## config.mk

```make
export PLATFORM = asap7
export DESIGN_NAME = lane_scheduler
export DESIGN_NICKNAME = d
export VERILOG_FILES = /design/src/rtl/lane_scheduler.sv
export SDC_FILE = /design/constraint.sdc
export NUM_CORES = 1
export LEC_CHECK = 0
export BUFFER_PORTS_ARGS = -buffer_cell BUFx2_ASAP7_75t_R
export CAP_MARGIN = 10
export CORE_MARGIN = 2
export CORE_UTILIZATION = 30
export CORNER = BC
export CTS_CLUSTER_DIAMETER = 8
export DETAILED_ROUTE_END_ITERATION = 8
export GPL_TIMING_DRIVEN = 0
export MAX_ROUTING_LAYER = M5
export PLACE_DENSITY = 0.54
export SETUP_SLACK_MARGIN = 10.0
export SLEW_MARGIN = 40
export SYNTH_ARGS = -nofsm -noshare
export SYNTH_HDL_FRONTEND = slang
export SYNTH_SLANG_ARGS = --single-unit
```

## constraint.sdc

```tcl
# times in ps, capacitances in fF
create_clock -name clk_4f -period 300 [get_ports clk_4f]
set_input_delay 60 -clock clk_4f [delete_from_list [all_inputs] [get_ports clk_4f]]
set_output_delay 60 -clock clk_4f [all_outputs]
set_load 5 [all_outputs]
```

## src/rtl/lane_scheduler.sv

```systemverilog
// lane_scheduler
//   Four-lane slot scheduler. Each lane owns a one-word hold register and
//   a full flag. Every clock edge in RUN or FLUSH issues one output slot.
//   A granted slot emits the held word. An ungranted slot emits IDLE_CHAR
//   with the valid bit clear.
//
//   Build option:
//     LANE_SCHED_SKIP_EN  defined   -> work-conserving round-robin. The grant
//                                      goes to the first full lane at or
//                                      after ptr.
//                         undefined -> fixed TDM. Each slot belongs to lane
//                                      ptr, and ptr advances every slot.
//
//   Ports:
//     clk_4f      single clock, rising edge
//     reset       asynchronous, active-high
//     enable      scheduler run request
//     data0..3    lane inputs, bit 8 = valid, [7:0] = payload
//     ready       bit i = lane i can accept a word this cycle
//     out_data    registered slot output, bit 8 = valid, [7:0] = payload
//     out_lane    registered lane index of the slot that produced out_data
//     busy        registered, 1 while the FSM is not IDLE
//     sent_count  registered count of valid words emitted (wraps)
module lane_scheduler #(
    parameter logic [7:0] IDLE_CHAR = 8'hBC
) (
    input  logic        clk_4f,
    input  logic        reset,
    input  logic        enable,
    input  logic [8:0]  data0,
    input  logic [8:0]  data1,
    input  logic [8:0]  data2,
    input  logic [8:0]  data3,
    output logic [3:0]  ready,
    output logic [8:0]  out_data,
    output logic [1:0]  out_lane,
    output logic        busy,
    output logic [15:0] sent_count
);

    typedef enum logic [1:0] {IDLE, RUN, FLUSH} state_t;

    state_t      state;
    state_t      state_nxt;
    logic [1:0]  ptr;
    logic [1:0]  ptr_nxt;
    logic [3:0]  full;
    logic [3:0]  full_nxt;
    logic [7:0]  hold [4];
    logic [8:0]  data_in [4];
    logic [3:0]  accept;
    logic        gnt_vld;
    logic [1:0]  gnt_lane;
    logic [3:0]  gnt_mask;

    assign data_in[0] = data0;
    assign data_in[1] = data1;
    assign data_in[2] = data2;
    assign data_in[3] = data3;

    // Only RUN admits new words; FLUSH drains, IDLE holds nothing.
    assign ready = (state == RUN) ? ~full : 4'b0000;

    always_comb begin
        for (int i = 0; i < 4; i++) begin
            accept[i] = data_in[i][8] & ready[i];
        end
    end

`ifdef LANE_SCHED_SKIP_EN
    // Scan from the farthest candidate back to ptr so the closest full
    // lane in circular order wins.
    always_comb begin
        logic [1:0] cand;
        gnt_vld  = 1'b0;
        gnt_lane = ptr;
        cand     = ptr;
        for (int k = 3; k >= 0; k--) begin
            cand = ptr + 2'(k);
            if (full[cand]) begin
                gnt_vld  = 1'b1;
                gnt_lane = cand;
            end
        end
        ptr_nxt = gnt_vld ? gnt_lane + 2'd1 : ptr;
    end
`else
    always_comb begin
        gnt_lane = ptr;
        gnt_vld  = full[ptr];
        ptr_nxt  = ptr + 2'd1;
    end
`endif

    assign gnt_mask = gnt_vld ? (4'b0001 << gnt_lane) : 4'b0000;
    // A granted lane is never ready, so the accept and grant masks are disjoint.
    assign full_nxt = (full & ~gnt_mask) | accept;

    always_comb begin
        state_nxt = state;
        case (state)
            IDLE:    if (enable) state_nxt = RUN;
            // Any word still held, or landing at this edge, must be drained.
            RUN:     if (!enable) state_nxt = ((full != 4'b0000) || (accept != 4'b0000)) ? FLUSH : IDLE;
            FLUSH:   if (enable) state_nxt = RUN;
                     else if (full_nxt == 4'b0000) state_nxt = IDLE;
            default: state_nxt = IDLE;
        endcase
    end

    always_ff @(posedge clk_4f or posedge reset) begin
        if (reset) begin
            state      <= IDLE;
            ptr        <= 2'd0;
            full       <= 4'b0000;
            out_data   <= {1'b0, IDLE_CHAR};
            out_lane   <= 2'd0;
            busy       <= 1'b0;
            sent_count <= 16'd0;
            for (int i = 0; i < 4; i++) begin
                hold[i] <= 8'd0;
            end
        end else begin
            state <= state_nxt;
            busy  <= (state_nxt != IDLE);
            if (state == IDLE) begin
                out_data <= {1'b0, IDLE_CHAR};
                out_lane <= 2'd0;
                ptr      <= 2'd0;
            end else begin
                ptr      <= ptr_nxt;
                full     <= full_nxt;
                out_lane <= gnt_lane;
                out_data <= gnt_vld ? {1'b1, hold[gnt_lane]} : {1'b0, IDLE_CHAR};
                if (gnt_vld) begin
                    sent_count <= sent_count + 16'd1;
                end
                for (int i = 0; i < 4; i++) begin
                    if (accept[i]) begin
                        hold[i] <= data_in[i][7:0];
                    end
                end
            end
        end
    end

endmodule

```

==> results.sh, run 1 <==
export IMPL_status="completed"
export IMPL_arrival_ps=180
export IMPL_dp_final_hpwl_um=836
export IMPL_dr_wl_m3_um=467
export IMPL_ys_flop_type="DFFASRHQNx1"
export IMPL_cts_htree_levels=3
export IMPL_m4_length_um=114
export IMPL_syn_area_um2=49.4
export IMPL_nFillCells=845
export IMPL_synth_common_cells="DFFASRHQNx1, INVx1, NAND2x1, OA21x2, AND2x2"
export IMPL_critPathKind="reg2out"
export IMPL_fp_dieW_um=16.8
export IMPL_r2r_start="gnt_lane[0]"
export IMPL_drt_iter0_markers=38
export IMPL_synth_compound_area_frac=0.168
export IMPL_syn2layout_area_growth_pct=27.7
export IMPL_ys_warnings_count=1
export IMPL_grt_max_degree=34
export IMPL_grt_pass1_vias=3235
export IMPL_track_usage=0.0618
export IMPL_rsz0062_at_grt="false"
export IMPL_dr_total_vias=3342
export IMPL_final_nets=525
export IMPL_drcViolationCount=0
export IMPL_cts_root_buf="BUFx4"
export IMPL_ios=71
export IMPL_synth_comb_area_leader="simple AND/OR/NAND/NOR gates"
export IMPL_worstRegToRegCells=7
export IMPL_worstPathRequired_ps=240
export IMPL_yosysTopAreaCellShare=0.522
export IMPL_avgSynthCellArea_um2=0.147
export IMPL_cts_setup_buffers=0
export IMPL_period_needed_ps=240
export IMPL_wire_per_inst_um=1.81
export IMPL_fin_util=0.398
export IMPL_critPathCaptureType="output port"
export IMPL_swShare=0.346
export IMPL_floorplan_initialDensity=0.312
export IMPL_fp_dieH_um=16.8
export IMPL_finClkSkew_ps=2.98
export IMPL_p_sw_uw=570
export IMPL_grt_pass1_wl_mm=1.68
export IMPL_synth_simple_area_share=0.185
export IMPL_p_clk_frac=0.190
export IMPL_seq_area_frac_synth=0.522
export IMPL_clk_pin_slew_worst_paths_ps=15
export IMPL_slew_violations=0
export IMPL_hold_class="in2async"
export IMPL_synth_xor_area_share=0.0399
export IMPL_period_share=0.801
export IMPL_crit_fanout=10
export IMPL_ys_types=27
export IMPL_finalSetupViolCount=0
export IMPL_cts_resized_gates=0
export IMPL_synthAdderAreaFrac=0
export IMPL_ir_drop_mv=5.03
export IMPL_wl_m2_um=416
export IMPL_yosysMostFrequentCell="DFFASRHQNx1"
export IMPL_grt_overflow=0
export IMPL_synth_area_top_cells="DFFASRHQNx1, OA21x2, NAND2x1, INVx1, AND2x2"
export IMPL_design_die_area_um2=283
export IMPL_cp_startpoint="state[0]"
export IMPL_max_freq_ghz=4.16
export IMPL_maxCapViolations=0
export IMPL_core_rowCount=46
export IMPL_wirelength_mm=1.06
export IMPL_core_region_area_um2=158
export IMPL_ctsHoldBuffers=0
export IMPL_via_per_inst=5.73
export IMPL_cts_tree="done"
export IMPL_clockBufferDepth=2
export IMPL_tightest_slew_ps=44.0
export IMPL_ant_nets=0
export IMPL_gp_congestion=0.589
export IMPL_drive_gt1_frac=0.407
export IMPL_combPwrFrac=0.439
export IMPL_syn_inst=336
export IMPL_max_slew_margin_rel=0.863
export IMPL_clk_latency_ps=47
export IMPL_leakagePower_uw=0.0319
export IMPL_cp_start_kind="flip-flop"
export IMPL_cts_buffers=9
export IMPL_hold_violations=0
export IMPL_seqPwrFrac=0.371
export IMPL_io_buffer_count=70
export IMPL_insertedDiodeCount=0
export IMPL_fin_hold_ws_ps=16.1
export IMPL_synthArstFlopShare=1.00
export IMPL_routed_top_layer="M5"
export IMPL_cts_sinks=68
export IMPL_p_int_uw=1080
export IMPL_yosysTopAreaCell="DFFASRHQNx1"
export IMPL_dr_pass1_iters=4
export IMPL_yosys_register_bits=68
export IMPL_p_per_area_nw_per_um2=26200
area by class of cell:
class                      instances  area, um^2  area share
tie                               68        2.97      0.0472
tap                               92        2.68      0.0426
buffer                            18        1.59      0.0252
clock buffer                      15        2.20      0.0349
timing repair buffer              72        5.74      0.0912
multi-input combinational        192        19.4       0.308
inverter                          57        2.57      0.0407
clock inverter                     1      0.0729     0.00116
sequential                        68        25.8       0.409
state kept, by name, summed over array words and instances, names as in the netlist:
| name | cells |
|---|---|
| sent_count | 16 |
| gnt_lane | 2 |
| state | 2 |
| hold | 32 |
| full | 4 |
| out_lane | 2 |
| out_data | 9 |
| busy | 1 |
routing by layer:
metal  vias up  GRT usage
M7           -          -
M6           0          -
M5           0     0.0214
M4          53     0.0287
M3         165     0.0833
M2        1825      0.101
M1        1299          -
stage by stage:
stage                     instance area, um^2  instances  setup slack, ps  TNS [ps]  power, uW
after global routing                     63.0        583             49.9         0       1710
after floorplan                          52.3        403             56.1         0       1220
after detailed placement                 60.7        567              101         0       1350
after CTS                                63.0        583             55.5         0       1670
final                                    63.0        583             59.7         0       1650
after global placement                   60.1        565            -8.74     -37.8       1350
power by group through the flow:
stage          Clock (uW)  Combinational (uW)  Sequential [uW]
5_1_grt               331                 762              622
6_report              314                 724              612
3_3_place_gp            0                 721              624
2_1_floorplan           0                 613              611
3_5_place_dp            0                 730              622
4_1_cts               320                 732              614
placed cells by master, fill, tap and decap left out, types with 7 or more instances in the layout:
master / Yosys / routed
OA21x2: 40 / 40
TIEHIx1: 1 / 68
BUFx2: 9 / 79
NOR2x1: 7 / 7
AND2x2: 22 / 22
OA211x2: 14 / 14
BUFx4: 0 / 9
AND3x1: 10 / 10
AO21x1: 15 / 15
NAND2x1: 40 / 40
XNOR2x2: 9 / 9
DFFASRHQNx1: 68 / 68
INVx1: 56 / 55
kinds of logic (layout without fill, tap and decap cells):
group | count (synthesis) | after routing
flip-flops | 68 | 68
XOR/XNOR | 12 | 12
buffers and inverters | 75 | 163
AO/OA/AOI/OAI | 79 | 79
other | 1 | 68
AND/OR/NAND/NOR | 101 | 101
worst max-delay path: stages (launching register included):
cell and delay [ps]:
DFFASRHQNx1 50, BUFx3 24, INVx1 15, AND3x1 22, BUFx2 21
final timing paths:
| kind | slack (ps) | to |
|---|---|---|
| min in group clk_4f | 25 | hold[4] |
| min | 16 | out_data[8] |
| max reg2reg | 99 | out_data[7] |
| max | 60 | ready[0] |
| min reg2reg | 43 | sent_count[8] |
| max in group asynchronous | 211 | hold[6] |
Power figures use the tool's default switching activity.
==> run 2: changes to the inputs <==
--- a/config.mk
+++ b/config.mk
@@ -14,7 +14,7 @@
 export DETAILED_ROUTE_END_ITERATION = 8
 export GPL_TIMING_DRIVEN = 0
 export MAX_ROUTING_LAYER = M5
-export PLACE_DENSITY = 0.54
+export PLACE_DENSITY = 0.56
 export SETUP_SLACK_MARGIN = 10.0
 export SLEW_MARGIN = 40
 export SYNTH_ARGS = -nofsm -noshare
==> constraint.sdc (replaced) <==
# times in ps, capacitances in fF
create_clock -name clk_4f -period 205 [get_ports clk_4f]
set_input_delay 41 -clock clk_4f [delete_from_list [all_inputs] [get_ports clk_4f]]
set_output_delay 41 -clock clk_4f [all_outputs]
set_load 5 [all_outputs]
==> results.sh, run 2 (synthesis results as in run 1) <==
export IMPL_status="completed"
export IMPL_critPathKind="reg2out"
export IMPL_maxCapViolations=0
export IMPL_worstPathRequired_ps=164
export IMPL_gp_congestion=0.586
export IMPL_drive_gt1_frac=0.440
export IMPL_slew_violations=0
export IMPL_via_per_inst=5.62
export IMPL_wl_m2_um=412
export IMPL_track_usage=0.0610
export IMPL_layout_common_cells="BUFx2, DFFASRHQNx1, TIEHIx1"
export IMPL_cts_htree_levels=3
export IMPL_drcViolationCount=0
export IMPL_grt_max_degree=69
export IMPL_leakagePower_uw=0.0338
export IMPL_cts_buffers=9
export IMPL_cp_start_kind="flip-flop"
export IMPL_fin_util=0.406
export IMPL_wire_per_inst_um=1.77
export IMPL_cp_common_cell="BUFx3"
export IMPL_largest_reg_flops=32
export IMPL_floorplan_initialDensity=0.312
export IMPL_period_needed_ps=197
export IMPL_final_common_cell="BUFx2"
export IMPL_top_register="hold"
export IMPL_insertedDiodeCount=0
export IMPL_cts_root_buf="BUFx4"
export IMPL_dr_total_vias=3386
export IMPL_clk_latency_ps=47
export IMPL_wirelength_mm=1.07
export IMPL_rsz0062_at_grt="true"
export IMPL_core_rowCount=46
export IMPL_dp_final_hpwl_um=810
export IMPL_cp_top_family="flip-flops"
export IMPL_nFillCells=855
export IMPL_cts_sinks=68
export IMPL_grt_pass1_wl_mm=1.65
export IMPL_biggestRegsByFlops="hold (32), sent_count (16), out_data (9)"
export IMPL_slowest_stage="DFFASRHQNx1"
export IMPL_design_die_area_um2=283
export IMPL_grt_pass1_vias=3228
export IMPL_period_share=0.961
export IMPL_setup_tns_ps=0
export IMPL_max_slew_margin_rel=0.460
export IMPL_critPathCaptureType="output port"
export IMPL_dr_wl_m3_um=472
export IMPL_tightest_slew_ps=173
export IMPL_critical_path_max_stage_delay_ps=44
export IMPL_ctsHoldBuffers=0
export IMPL_final_nets=545
export IMPL_clockBufferDepth=2
export IMPL_hold_violations=0
export IMPL_clk_pin_slew_worst_paths_ps=16
export IMPL_syn2layout_area_growth_pct=30.3
export IMPL_crit_path_cell_trace="BUFx3 > INVx3 > AND3x1 > BUFx3"
export IMPL_ios=71
export IMPL_fp_dieH_um=16.8
export IMPL_core_region_area_um2=158
export IMPL_cts_tree="done"
export IMPL_ant_nets=0
export IMPL_dr_pass1_iters=4
export IMPL_ir_drop_mv=6.99
export IMPL_max_freq_ghz=5.07
export IMPL_cp_num_buf_inv=3
export IMPL_hold_class="in2reg"
export IMPL_finalSetupViolCount=0
export IMPL_finClkSkew_ps=2.93
export IMPL_crit_fanout=4
export IMPL_drt_iter0_markers=69
export IMPL_fp_dieW_um=16.8
export IMPL_grt_overflow=0
export IMPL_p_per_area_nw_per_um2=37200
export IMPL_m4_length_um=121
export IMPL_arrival_ps=156
export IMPL_io_buffer_count=70
run 2: path summary, 6_finish.rpt:
kind	slack, ps	startpoint	cells past startpoint	to
worst min-delay path	6	data1[1]	2	hold[17]
worst max-delay path	8	state[0]	4	ready[0]
worst min register to register	43	sent_count[14]	2	sent_count[14]
worst max register to register	9	gnt_lane[0]	6	sent_count[7]
min in group asynchronous	21	reset	2	sent_count[15]
max in group asynchronous	105	reset	2	out_data[5]
run 2: timing repair:
| item | in CTS | in global routing |
|---|---|---|
| endpoints found under the setup margin | 18 | 27 |
| pin swaps | 3 | 3 |
| resized for setup | 11 | 17 |
| gates cloned | 0 | 0 |
| setup buffers | 10 | 12 |
run 2: area by class of cell:
type                       instances  area [um^2]  area share
clock inverter                     3        0.233     0.00363
tie                               68         2.97      0.0462
tap                               92         2.68      0.0417
sequential                        68         25.8       0.401
buffer                            18         1.98      0.0308
timing repair buffer              92         7.14       0.111
inverter                          57         2.64      0.0410
multi-input combinational        192         19.4       0.302
clock buffer                      13         1.47      0.0229
run 2: per-stage QoR:
step | power, uW | hold WS (ps) | worst slack [ps] | instances | cell area [um^2]
floorplan | 1790 | 40.5 | 16.5 | 403 | 52.3
global placement | 1970 | 42.0 | 8.77 | 565 | 60.1
detailed placement | 1970 | 43.0 | 7.98 | 565 | 60.1
CTS | 2370 | 4.79 | 7.37 | 591 | 62.9
global route | 2490 | 2.40 | 0.797 | 603 | 64.3
finish | 2400 | 6.47 | 7.95 | 603 | 64.3
run 2: routing by layer:
layer  track usage  part of all wire  vias to the layer above
M6               -                 0                        0
M5          0.0194             0.055                        0
M3          0.0833              0.44                      143
M4          0.0323              0.11                       42
M2          0.0968              0.39                     1862
M1               -                 -                     1339
M7               -                 0                        -
run 2: power breakdown:
part	internal, uW	switching (uW)
logic	619	530
registers	746	143
clock network	179	178
total	1540	851
